`config.mk`:
```
export PLATFORM = asap7
export DESIGN_NAME = ps2_rx_fifo
export DESIGN_NICKNAME = d
export VERILOG_FILES = /design/src/rtl/ps2_rx_fifo.sv
export SDC_FILE = /design/constraint.sdc
export NUM_CORES = 1
export LEC_CHECK = 0
export BUFFER_PORTS_ARGS = -buffer_cell BUFx2_ASAP7_75t_R
export CAP_MARGIN = 25
export CORE_AREA = 2 2 17.4 17.6
export CORNER = BC
export CTS_CLUSTER_SIZE = 20
export DETAILED_ROUTE_END_ITERATION = 12
export DIE_AREA = 0 0 19.4 19.6
export PLACE_DENSITY = 0.7
export SYNTH_ARGS = -nofsm -noshare
export SYNTH_HDL_FRONTEND = slang
export SYNTH_SLANG_ARGS = --single-unit
```
`constraint.sdc`:
```
# times in ps, capacitances in fF
create_clock -name CLOCK_50 -period 230 [get_ports CLOCK_50]
set_input_delay 46 -clock CLOCK_50 [delete_from_list [all_inputs] [get_ports CLOCK_50]]
set_output_delay 46 -clock CLOCK_50 [all_outputs]
set_load 2 [all_outputs]
```
`src/rtl/ps2_rx_fifo.sv`:
```
// PS/2 keyboard receiver: input conditioning, frame checking, E0/F0 prefix
// folding and a first-word fall-through event FIFO, all on CLOCK_50.
module ps2_rx_fifo #(
    parameter int SYNC_STAGES    = 2,
    parameter int FILTER_LEN     = 8,
    parameter int TIMEOUT_CYCLES = 100000,
    parameter int FIFO_DEPTH     = 8,
    parameter int ERR_W          = 8
) (
    input  logic             CLOCK_50,
    input  logic             rst_n,
    input  logic             PS2_KBCLK,
    input  logic             PS2_KBDAT,
    output logic             evt_valid,
    input  logic             evt_ready,
    output logic [9:0]       evt_data,
    output logic [15:0]      display,
    output logic [ERR_W-1:0] err_cnt,
    output logic             overflow
);

    localparam int FCW = (FILTER_LEN > 1) ? $clog2(FILTER_LEN) : 1;
    localparam int TW  = $clog2(TIMEOUT_CYCLES + 1);
    localparam int AW  = $clog2(FIFO_DEPTH);

    localparam logic [FCW-1:0] FILTER_LAST  = FCW'(FILTER_LEN - 1);
    localparam logic [TW-1:0]  TIMEOUT_LAST = TW'(TIMEOUT_CYCLES - 1);

    typedef enum logic [1:0] {
        IDLE,
        DATA,
        PAR,
        STOP
    } state_t;

    // Synchroniser chains
    logic [SYNC_STAGES-1:0] clkSync_q;
    logic [SYNC_STAGES-1:0] datSync_q;
    logic                   clkS;
    logic                   datS;

    // Glitch filter
    logic           filtClk_q;
    logic           filtPrev_q;
    logic [FCW-1:0] filtCnt_q;
    logic           fe;

    // Frame FSM
    state_t        state_q, state_d;
    logic [2:0]    bitCnt_q, bitCnt_d;
    logic [7:0]    shift_q, shift_d;
    logic          parOk_q, parOk_d;
    logic [TW-1:0] timer_q, timer_d;
    logic          frameGood_q, frameGood_d;
    logic          frameBad_q, frameBad_d;
    logic [7:0]    frameByte_q;

    // Decode
    logic             ext_q;
    logic             brk_q;
    logic [15:0]      display_q;
    logic [ERR_W-1:0] errCnt_q;
    logic             overflow_q;
    logic             push;
    logic [9:0]       pushData;

    // FIFO
    logic [9:0]  mem_q [FIFO_DEPTH];
    logic [AW:0] wrPtr_q;
    logic [AW:0] rdPtr_q;
    logic        fifoEmpty;
    logic        fifoFull;
    logic        pop;
    logic        wrEn;

    assign clkS = clkSync_q[SYNC_STAGES-1];
    assign datS = datSync_q[SYNC_STAGES-1];

    // Bring both raw PS/2 lines into CLOCK_50 through a shift chain idling high
    always_ff @(posedge CLOCK_50 or negedge rst_n) begin
        if (!rst_n) begin
            clkSync_q <= '1;
            datSync_q <= '1;
        end else begin
            clkSync_q <= {clkSync_q[SYNC_STAGES-2:0], PS2_KBCLK};
            datSync_q <= {datSync_q[SYNC_STAGES-2:0], PS2_KBDAT};
        end
    end

    // Flip the filtered clock only after FILTER_LEN consecutive differing samples
    always_ff @(posedge CLOCK_50 or negedge rst_n) begin
        if (!rst_n) begin
            filtClk_q  <= 1'b1;
            filtPrev_q <= 1'b1;
            filtCnt_q  <= '0;
        end else begin
            filtPrev_q <= filtClk_q;
            if (clkS == filtClk_q) begin
                filtCnt_q <= '0;
            end else if (filtCnt_q == FILTER_LAST) begin
                filtClk_q <= clkS;
                filtCnt_q <= '0;
            end else begin
                filtCnt_q <= filtCnt_q + 1'b1;
            end
        end
    end

    assign fe = filtPrev_q & ~filtClk_q;

    // Frame FSM state register and registered end-of-frame strobes
    always_ff @(posedge CLOCK_50 or negedge rst_n) begin
        if (!rst_n) begin
            state_q     <= IDLE;
            bitCnt_q    <= '0;
            shift_q     <= '0;
            parOk_q     <= 1'b0;
            timer_q     <= '0;
            frameGood_q <= 1'b0;
            frameBad_q  <= 1'b0;
            frameByte_q <= '0;
        end else begin
            state_q     <= state_d;
            bitCnt_q    <= bitCnt_d;
            shift_q     <= shift_d;
            parOk_q     <= parOk_d;
            timer_q     <= timer_d;
            frameGood_q <= frameGood_d;
            frameBad_q  <= frameBad_d;
            if (frameGood_d) begin
                frameByte_q <= shift_q;
            end
        end
    end

    // Next-state logic: bit collection on fe, inter-bit timeout between edges
    always_comb begin
        state_d     = state_q;
        bitCnt_d    = bitCnt_q;
        shift_d     = shift_q;
        parOk_d     = parOk_q;
        timer_d     = timer_q;
        frameGood_d = 1'b0;
        frameBad_d  = 1'b0;

        if (state_q == IDLE) begin
            timer_d = '0;
        end else if (fe) begin
            timer_d = '0;
        end else if (timer_q == TIMEOUT_LAST) begin
            timer_d    = '0;
            state_d    = IDLE;
            frameBad_d = 1'b1;
        end else begin
            timer_d = timer_q + 1'b1;
        end

        if (fe) begin
            case (state_q)
                IDLE: begin
                    if (!datS) begin
                        state_d  = DATA;
                        bitCnt_d = '0;
                    end
                end
                DATA: begin
                    shift_d  = {datS, shift_q[7:1]};
                    bitCnt_d = bitCnt_q + 3'd1;
                    if (bitCnt_q == 3'd7) begin
                        state_d = PAR;
                    end
                end
                PAR: begin
                    parOk_d = ^{shift_q, datS};
                    state_d = STOP;
                end
                STOP: begin
                    frameGood_d = parOk_q & datS;
                    frameBad_d  = ~(parOk_q & datS);
                    state_d     = IDLE;
                end
                default: state_d = IDLE;
            endcase
        end
    end

    assign push     = frameGood_q && (frameByte_q != 8'hE0) && (frameByte_q != 8'hF0);
    assign pushData = {ext_q, brk_q, frameByte_q};

    // Fold prefixes, update display and the saturating error counter
    always_ff @(posedge CLOCK_50 or negedge rst_n) begin
        if (!rst_n) begin
            ext_q     <= 1'b0;
            brk_q     <= 1'b0;
            display_q <= '0;
            errCnt_q  <= '0;
        end else if (frameBad_q) begin
            ext_q     <= 1'b0;
            brk_q     <= 1'b0;
            display_q <= 16'hFFFF;
            if (errCnt_q != '1) begin
                errCnt_q <= errCnt_q + 1'b1;
            end
        end else if (frameGood_q) begin
            if (frameByte_q == 8'hE0) begin
                ext_q <= 1'b1;
            end else if (frameByte_q == 8'hF0) begin
                brk_q <= 1'b1;
            end else begin
                display_q <= {brk_q ? 8'hF0 : (ext_q ? 8'hE0 : 8'h00), frameByte_q};
                ext_q     <= 1'b0;
                brk_q     <= 1'b0;
            end
        end
    end

    assign fifoEmpty = (wrPtr_q == rdPtr_q);
    assign fifoFull  = (wrPtr_q[AW] != rdPtr_q[AW]) && (wrPtr_q[AW-1:0] == rdPtr_q[AW-1:0]);
    assign pop       = evt_valid & evt_ready;
    assign wrEn      = push && (!fifoFull || pop);

    // FIFO pointers and the sticky overflow flag for dropped events
    always_ff @(posedge CLOCK_50 or negedge rst_n) begin
        if (!rst_n) begin
            wrPtr_q    <= '0;
            rdPtr_q    <= '0;
            overflow_q <= 1'b0;
        end else begin
            if (wrEn) begin
                wrPtr_q <= wrPtr_q + 1'b1;
            end
            if (pop) begin
                rdPtr_q <= rdPtr_q + 1'b1;
            end
            if (push && fifoFull && !pop) begin
                overflow_q <= 1'b1;
            end
        end
    end

    // FIFO storage; contents are masked at the output while empty
    always_ff @(posedge CLOCK_50) begin
        if (wrEn) begin
            mem_q[wrPtr_q[AW-1:0]] <= pushData;
        end
    end

    assign evt_valid = ~fifoEmpty;
    assign evt_data  = fifoEmpty ? 10'd0 : mem_q[rdPtr_q[AW-1:0]];
    assign display   = display_q;
    assign err_cnt   = errCnt_q;
    assign overflow  = overflow_q;

endmodule
```
# Yosys cells after proc, flatten, opt, wreduce, memory -nomap -nowiden
# Memory sizes are Yosys's and may differ from the RTL's.
# Index checks and enable logic that the tools add are counted.
[totals] reg_bits=85 ram_bits=80 inputBits=5 out_inout_bits=36 word_cells=112 n_memories=1
[op_classes] n_addsub=6 eq_ne=19 n_mux=38 n_bitwise=7 n_reduce_logical=21
[mem_list] memory="mem_q" depth=8 width=10 rd=1 rd_clocked_by_memory_dff=0 write_ports=1 line="68" rtl="logic [9:0] mem_q [FIFO_DEPTH];"
[ops] cell="16-bit two-way mux" n=4
[ops] cell="17-bit two-way mux" n=3
[ops] cell="8-bit != test, second input constant" n=3
[ops] cell="17-bit by 1-bit adder with 17-bit output, second input constant" n=1
[ops] cell="17-bit equality test, second input constant" n=1
[ops] cell="1-bit two-way mux" n=17
[ops] cell="8-bit equality test, second input constant" n=2
[ops] cell="8-bit two-way mux" n=2
[ops] cell="2-bit two-way mux" n=6
[ops] cell="2-bit AND reduction" n=6
[ops] cell="10-bit two-way mux" n=1
[ops] cell="3-bit two-way mux" n=3
[ops] cell="9-bit XOR reduction" n=1
[ops] cell="4-bit by 1-bit adder with 4-bit output, second input constant" n=2
[ops] cell="8-bit by 1-bit adder with 8-bit output, second input constant" n=1
[ops] cell="2-bit case mux with 4 select lines" n=1
[ops] cell="3-bit by 1-bit adder with 3-bit output, second input constant" n=2
[ops] cell="3-bit equality test, second input constant" n=2
[ops] cell="1-bit logical AND" n=6
[ops] cell="2-bit != test, second input constant" n=3
[ops] cell="3-bit case mux with 2 select lines" n=1
[ops] cell="3-bit AND reduction" n=2
[ops] cell="2-bit equality test, second input constant" n=2
[ops] cell="4-bit equality test" n=1
[ops] cell="11 further kinds" n=18

# Longest topological paths before layout
# Gate-level depths: netlist of run 1.
[logic_depth] word_depth=7 mapped_depth=8

# Least setup slack after synthesis of run 1
# OpenSTA, ideal clock, no wires.
[synth_path] path_kind="reg-to-output" startpoint="register rdPtr_q[0]" endpoint="output port evt_data[6]" arrival_time_ps=189.3 required_ps=184.0 setup_slack_ps=-5.3 path_stages_with_launch=7 n_path_buf=3 cell_sequence="DFFASRHQNx1 > BUFx2 > BUFx2 > BUFx2 > OA211x2 > AO21x1 > OA211x2"
[synth_via] elab_chain_len=2 word_cells_on_any_way=3
[synth_rtl] item="from (decl)" line="70" rtl="logic [AW:0] rdPtr_q;"
[synth_rtl] item="from (signal assigned)" line="233" rtl="rdPtr_q <= rdPtr_q + 1'b1;"
[synth_rtl] item="memory 8 x 10 bit or 4-bit equality test (tied branches)"
[synth_rtl] item="10-bit two-way mux (*)" line="249" rtl="assign evt_data = fifoEmpty ? 10'd0 : mem_q[rdPtr_q[AW-1:0]];"
[synth_rtl] item="to (decl)" line="16" rtl="output logic [9:0] evt_data,"
# Mark *: on every way between the ends. The rest lies on a longest branch, timed or not.

# Worst setup path in the final report of run 1
[layout_path] startpoint="register rdPtr_q[0]" endpoint="output port evt_data[3]"
# The elaborated chain is that of the path after synthesis.

==> results.env, run 1 <==
FF2FF_SETUP_SLACK_PS=3
POST-ROUTE-DRC-COUNT=0
WORST-PATH-MAX-FANOUT=14
R2R-END='rdPtr_q[3]'
TIMING.MAX_CAP.VIOLATIONS=0
DELAY_CONTRIBUTED_BY_THE_SLOWEST_STAGE_OF_THE_CRITICAL_PATH_PS=42
TIMING.FINAL.WS_SETUP_PS=-60.1
NETLIST-CELL-TYPE-COUNT=35
CRIT_PATH_CELL_TRACE='BUFx6f -> BUFx12f -> NAND2x1 -> OA211x2 -> OR3x1 -> OA211x2 -> BUFx3'
PLACEMENT.IO_BUFFERS=40
NUM_ROWS=57
CTS.HTREE.LEVELS=4
TRANSITION_AT_THE_PIN_WITH_THE_SMALLEST_MAX_TRANSITION_SLACK_PS=100
TRITONCTS='done'
FINALWEIGHTEDCONGESTION=0.563
STATUS='finished, violations left'
SYN2LAYOUT_AREA_GROWTH_PCT=17.5
POST-ROUTE-MIN-PERIOD_PS=290
M2WIRELENGTH_UM=925
SYNTHARSTFLOPSHARE_PCT=50.0
CTS.REPORTEDPATHS.CLKPINSLEW_PS=13
SYNTH-COMPOUND-AREA-SHARE_PCT=23.0
SYNTH_XOR_XNOR_AREA_SHARE_PCT=4.53
GROUTE.USAGE.OVERALL_PCT=7.11
HOLD_PATH_STARTPOINT='PS2_KBCLK'
DIE_WIDTH_UM=19.4
YS_FF_LATCH=160
COREAREA_UM2=236
SYN-INSTANCE-COUNT=814
HOLDPATHEND='clkSync_q[0]'
TOTALWIRELENGTH_MM=2.28
DPL.CELL_COUNT=1048
HOLD_PATH_CLASS='input pin to flop'
IO_PINS=41
ANTENNA_CELLS_INSERTED=0
TIMING.FMAX_MHz=3450
AREA_FRACTION_OF_THE_DOMINANT_CELL_TYPE_AFTER_SYNTHESIS_PCT=26.4
VDD_IR_DROP_MAX_mV=12.3
CTS_SINKS=160
P_LEAK_nW=85.6
CTS-BUFFERS-INSERTED=17
SYNTH.YOSYS.SEQ_AREA_SHARE_PCT=46.8
TIMING.CRITICAL_PATH.SLOWEST_STAGE_CELL='DFFASRHQNx1'
FINAL_INSTANCE_AREA_UM2=135
INITIAL_CORE_UTIL_PCT=48.6
CRIT_PATH_START_KIND='flop'
CP_DATA_REQUIRED_TIME_PS=184
POST_SYNTH_FA_HA_MAJ_AREA_FRACTION_PCT=0
FIRST_GLOBAL_VIAS=6800
DRTPASS1ITERATIONS=4
WORSTREGTOREGCELLS=9
SYN_AREA_PER_CELL_UM2=0.141
TIMING.HOLD.WORST_PATH_DEPTH=3
DESIGN.FINAL.NETS=978
DIE_AREA_UM2=380
LARGEST_FAMILY_OF_LOGIC_CELLS_BY_SYNTHESIZED_AREA='compound AO/OA/AOI/OAI gates'
REGTOREGSTARTPOINT='rdPtr_q[0]'
DETAIL-ROUTE-ANTENNA-NETS=0
WIRELENGTH_PER_CELL_UM=2.07
M4_ROUTED_WIRELENGTH_UM=181
DP_HPWL_MM=1.64
SYNTH-SIMPLE-AREA-SHARE_PCT=18.1
INITIALDRTVIOLATIONCOUNT=212
NETLIST_AREA_BEFORE_PLACEMENT_UM2=115
N_FILL_CELL=1163
YS.WARNINGS.COUNT=1
WORST_SKEW_LATE_LATENCY_PS=63
FAILING_CHECKS='setup timing'
COMMONEST_NON_FILL_NON_TAP_CELLS_IN_THE_LAYOUT='93 x INVx1, 80 x DFFASRHQNx1, 80 x TIEHIx1, 80 x DFFHQNx1, 68 x OA21x2'
CRITICALPATHCATEGORY='flop to output port'
VIAS_PER_INST=7.04
RELSLEWSLACK_PCT=68.7
FINAL_LAYOUT_SIZE_SUFFIX_GT1_SHARE_PCT=33.6
FINAL-MAX-SLEW-VIOLATION-COUNT=0
CTS_BUFFER_DEPTH=2
M3_WIRELENGTH_MM=1.14
SYNTH_TOP_CELLS_BY_AREA='DFFASRHQNx1 26%, DFFHQNx1 20%, OA21x2 6.1%'
ROUTED-VIA-COUNT=7746
POWER_PER_CELL_AREA_mW_PER_MM2=25900
GRT_MAX_DEGREE=29
CRIT_PATH_END_KIND='output port'
UNREPAIRED_SETUP_ENDPOINTS_AFTER_GLOBAL_ROUTING='true'
TIMING.CRITICAL_PATH.ARRIVAL_PS=244
CLK_ROOT_BUFFER_CELL='BUFx4'
PERIOD_UTILIZATION_POST_ROUTE_PCT=126
DIE_HEIGHT_UM=19.6
YOSYS_MOST_USED_DFF='DFFHQNx1'
FINAL_HOLD_VIOLATION_COUNT=0
FIN_SKEW_PS=4.35
FINAL_SETUP_VIOLATING_ENDPOINTS=11
NETLIST.TOP_CELL.BY_AREA='DFFASRHQNx1'
COMMONEST_NON_FILL_NON_TAP_CELL_IN_THE_LAYOUT='INVx1'
DETAILED_PLACE.AREA_UM2=126
GRT_OVERFLOW_TOTAL=0
FINISH.CELL_COUNT_WITHOUT_FILLERS=1100
GRT_PASS1_WL_MM=3.55
CP_COMMON_CELL='OA211x2'
## timing repair
action | in CTS | in global routing
gates cloned | 3 | 2
endpoints found under the setup margin | 11 | 46
setup buffers | 5 | 5
resized for setup | 24 | 11
hold buffers | 5 | 0
pin swaps | 2 | 2
hold endpoints to repair | 16 | 0
## state kept, by name (all words and copies together) (netlist names)
signal       cells
parOk_q          1
filtPrev_q       1
frameGood_q      1
mem_q           80
display         11
rdPtr_q          4
bitCnt_q         3
ext_q            1
datSync_q        2
shift_q          8
wrPtr_q          4
frameByte_q      8
state_q          2
filtCnt_q        3
brk_q            1
frameBad_q       1
overflow         1
clkSync_q        2
filtClk_q        1
err_cnt          8
timer_q         17
## cells by family (layout without fill, tap and decap cells)
group | Yosys count | after routing
buffers and inverters | 150 | 240
XOR/XNOR | 32 | 32
AND/OR/NAND/NOR | 225 | 228
other | 1 | 80
flip-flops | 160 | 160
AO/OA/AOI/OAI | 246 | 246
## cell usage after synthesis (3+ instances only)
cell type and n:
INVx1 94, DFFASRHQNx1 80, DFFHQNx1 80, OA21x2 68, NAND2x1 63, AOI21x1 59, AO21x1 58, AND3x1 51
BUFx2 46, OA211x2 43, OR3x1 41, AND2x2 24, XNOR2x2 16, NOR2x1 15, XOR2x2 12, OAI21x1 11
AND4x1 7, OR4x1 7, BUFx6f 6, NAND2x2 5, BUFx3 4, XNOR2x1 4, OR2x2 3
## power by group
group / switching, mW / internal [mW]
Combinational: 0.562 / 0.752
Sequential: 0.0840 / 0.983
Clock: 0.434 / 0.675
## layer usage
layer,part of all wire [%],vias to the layer above,track usage (%)
M2,41,4325,16.7
M7,0,-,0
M5,1.2,0,1.21
M3,50,417,14.6
M6,0,0,0
M1,-,2970,-
M4,7.9,34,1.93
## critical path: cells and delay by family (launching register included)
family                 cells  cell delay [ps]
AOI/OAI and AO/OA          2               51
and+or+nand+nor            2               28
buffers and inverters      3               51
DFF                        1               42
## how the worst max path moves through the flow
| stage | from | to | slack [ps] | cells after the start |
|---|---|---|---|---|
| after CTS | rdPtr_q[0] | evt_data[0] | -59 | 7 |
| after detailed placement | rdPtr_q[0] | evt_data[0] | 0.03 | 7 |
| after global placement | rdPtr_q[0] | evt_data[0] | 3 | 7 |
| final | rdPtr_q[0] | evt_data[3] | -60 | 7 |
| after global routing | rdPtr_q[0] | evt_data[7] | -65 | 7 |
| after floorplan | rdPtr_q[0] | evt_data[6] | 1 | 6 |
## per-stage QoR
step	power [mW]	utilization [%]	setup TNS, ps	setup slack [ps]	hold WS, ps
after floorplan	2.06	-	0	1.04	20.2
after global placement	2.28	53.3	0	2.61	31.1
after detailed placement	2.29	53.3	0	0.0315	31.6
after CTS	3.47	56.6	-605	-59.1	2.83
after global routing	3.58	57.1	-665	-64.8	1.63
final	3.49	57.1	-605	-60.1	5.48
## area by class of cell
| cell class | instances | area, um^2 | area share (%) |
|---|---|---|---|
| sequential | 160 | 53.7 | 39.8 |
| multi-input combinational | 506 | 52.9 | 39.3 |
| timing repair buffer | 114 | 11.2 | 8.29 |
| clock buffer | 22 | 5.23 | 3.88 |
| inverter | 94 | 4.13 | 3.06 |
| tie | 80 | 3.50 | 2.60 |
| tap | 114 | 3.32 | 2.47 |
| clock inverter | 10 | 0.802 | 0.595 |
Note: power is estimated with default switching activity, not from simulation.
==> inputs of run 2 (changes only) <==
--- a/config.mk
+++ b/config.mk
@@ -12,7 +12,7 @@
 export CTS_CLUSTER_SIZE = 20
 export DETAILED_ROUTE_END_ITERATION = 12
 export DIE_AREA = 0 0 19.4 19.6
-export PLACE_DENSITY = 0.7
+export PLACE_DENSITY = 0.68
 export SYNTH_ARGS = -nofsm -noshare
 export SYNTH_HDL_FRONTEND = slang
 export SYNTH_SLANG_ARGS = --single-unit
==> constraint.sdc (replaced) <==
# times in ps, capacitances in fF
create_clock -name CLOCK_50 -period 290 [get_ports CLOCK_50]
set_input_delay 58 -clock CLOCK_50 [delete_from_list [all_inputs] [get_ports CLOCK_50]]
set_output_delay 58 -clock CLOCK_50 [all_outputs]
set_load 2 [all_outputs]
==> results.env, run 2 (synthesis results as in run 1) <==
CTS.REPORTEDPATHS.CLKPINSLEW_PS=15
FINAL_SETUP_VIOLATING_ENDPOINTS=10
VDD_IR_DROP_MAX_mV=12.3
ROUTED-VIA-COUNT=7669
POWER_PER_CELL_AREA_mW_PER_MM2=20400
FF2FF_SETUP_SLACK_PS=18
FINISH.CELL_COUNT_WITHOUT_FILLERS=1065
DETAIL-ROUTE-ANTENNA-NETS=0
PLACEMENT.IO_BUFFERS=40
TIMING.CRITICAL_PATH.SLOWEST_STAGE_CELL='DFFASRHQNx1'
ANTENNA_CELLS_INSERTED=0
CLK_ROOT_BUFFER_CELL='BUFx4'
INITIALDRTVIOLATIONCOUNT=228
IO_PINS=41
GRT_OVERFLOW_TOTAL=0
TIMING.FMAX_MHz=3320
REGTOREGSTARTPOINT='rdPtr_q[0]'
COMBINED_AREA_OF_THE_MULTI_INPUT_LOGIC_CELLS_UM2=52.4
SYN2LAYOUT_AREA_GROWTH_PCT=13.3
DESIGN.FINAL.NETS=943
DIE_WIDTH_UM=19.4
COMMONEST_NON_FILL_NON_TAP_CELL_IN_THE_LAYOUT='INVx1'
R2R-END='wrPtr_q[3]'
VIAS_PER_INST=7.20
POST-ROUTE-DRC-COUNT=0
TRITONCTS='done'
TIMING.FINAL.WS_SETUP_PS=-10.9
FINAL_LAYOUT_SIZE_SUFFIX_GT1_SHARE_PCT=30.9
CRIT_PATH_START_KIND='flop'
FIN_SKEW_PS=4.71
POST-ROUTE-MIN-PERIOD_PS=301
DRTPASS1ITERATIONS=4
CTS-BUFFERS-INSERTED=17
DIE_HEIGHT_UM=19.6
NUM_ROWS=57
WORSTREGTOREGCELLS=7
GRT_PASS1_WL_MM=3.69
FIRST_GLOBAL_VIAS=7116
WIRELENGTH_PER_CELL_UM=2.17
P_LEAK_nW=78.6
TOTALWIRELENGTH_MM=2.31
DPL_WORST_SLACK_PS=34.4
CRIT_PATH_END_KIND='output port'
GRT_MAX_DEGREE=40
LAYOUT.AREA.SEQ_UM2=53.7
COREAREA_UM2=236
INITIAL_CORE_UTIL_PCT=48.6
RELSLEWSLACK_PCT=63.9
CP_DATA_REQUIRED_TIME_PS=232
FINAL_CORE_UTILIZATION_PCT=55.0
HOLD_PATH_CLASS='input pin to asynchronous set/reset pin'
CRITICALPATHCATEGORY='flop to output port'
CTS_BUFFER_DEPTH=2
TIMING.CRITICAL_PATH.ARRIVAL_PS=243
PERIOD_UTILIZATION_POST_ROUTE_PCT=104
FINAL_HOLD_VIOLATION_COUNT=0
DIE_AREA_UM2=380
STATUS='finished, violations left'
FINAL-MAX-SLEW-VIOLATION-COUNT=0
DPL.CELL_COUNT=1013
CTS.HTREE.LEVELS=4
UNREPAIRED_SETUP_ENDPOINTS_AFTER_GLOBAL_ROUTING='true'
CRIT_PATH_CELL_TRACE='BUFx6f -> BUFx6f -> NAND2x1 -> OA211x2 -> OR3x1 -> OA211x2 -> BUFx2'
TIMING.MAX_CAP.VIOLATIONS=0
FAILING_CHECKS='setup timing'
FINALWEIGHTEDCONGESTION=0.557
GROUTE.USAGE.OVERALL_PCT=7.41
N_FILL_CELL=1197
TRANSITION_AT_THE_PIN_WITH_THE_SMALLEST_MAX_TRANSITION_SLACK_PS=115
DP_HPWL_MM=1.58
CTS_SINKS=160
WORST_SKEW_LATE_LATENCY_PS=64
LARGEST_REGISTER_FFS=80
DELAY_CONTRIBUTED_BY_THE_SLOWEST_STAGE_OF_THE_CRITICAL_PATH_PS=42
COMMONEST_NON_FILL_NON_TAP_CELLS_IN_THE_LAYOUT='92 x INVx1, 80 x DFFASRHQNx1, 80 x TIEHIx1, 80 x DFFHQNx1, 68 x OA21x2'
WORST-PATH-MAX-FANOUT=9
-- run 2: layout make-up --
| cell class | instances | area share, % |
|---|---|---|
| tie cells | 80 | 2.69 |
| well taps | 114 | 2.56 |
| flip-flops and latches | 160 | 41.3 |
| clock inverters | 12 | 0.741 |
| inverters | 94 | 3.19 |
| multi-input cells | 504 | 40.4 |
| clock buffers | 20 | 3.12 |
| repair buffers | 81 | 6.03 |
-- run 2: report_power, final --
part	leakage (nW)	switching, mW	internal, mW
registers	19.6	0.0784	0.780
logic	54.5	0.450	0.588
clock network	4.54	0.340	0.413
-- run 2: metrics by stage --
step / TNS [ps] / hold slack (ps) / power [mW] / instance area (um^2)
6_report: -81.2 / 13.8 / 2.65 / 130
2_1_floorplan: 0 / 30.8 / 1.63 / 118
3_3_place_gp: 0 / 31.1 / 1.76 / 122
3_5_place_dp: 0 / 31.5 / 1.76 / 122
4_1_cts: -80.3 / 10.5 / 2.63 / 129
5_1_grt: -146 / 10.9 / 2.72 / 130
-- run 2: timing repair --
| item | 4_1_cts | 5_1_grt |
|---|---|---|
| setup endpoints to repair | 10 | 10 |
| hold endpoints to repair | 8 | 0 |
| setup buffers | 6 | 1 |
| pin swaps | 1 | 0 |
| cloned | 8 | 0 |
| hold buffers | 5 | 0 |
| gates resized for setup | 26 | 7 |
-- run 2: worst max-delay path, delay by kind of cell, from the launching register on --
kind                   cells  cell delay, ps
AOI/OAI and AO/OA          2              50
buffers and inverters      3              56
DFF                        1              42
and+or+nand+nor            2              27
-- run 2: metal layers --
layer	GRT usage, %	wire [um]	vias up
M7	0	0	-
M6	0	0	0
M5	1.40	33	0
M4	2.02	175	52
M3	15.9	1200	346
M2	16.5	893	4374
M1	-	-	2897
-- run 2: worst max-delay path by stage --
stage | from | to | slack (ps)
floorplan | rdPtr_q[0] | evt_data[6] | 43
global placement | rdPtr_q[0] | evt_data[2] | 37
detailed placement | rdPtr_q[1] | wrPtr_q[3] | 34
CTS | rdPtr_q[0] | evt_data[0] | -11
global route | rdPtr_q[0] | evt_data[4] | -17
finish | rdPtr_q[0] | evt_data[4] | -11
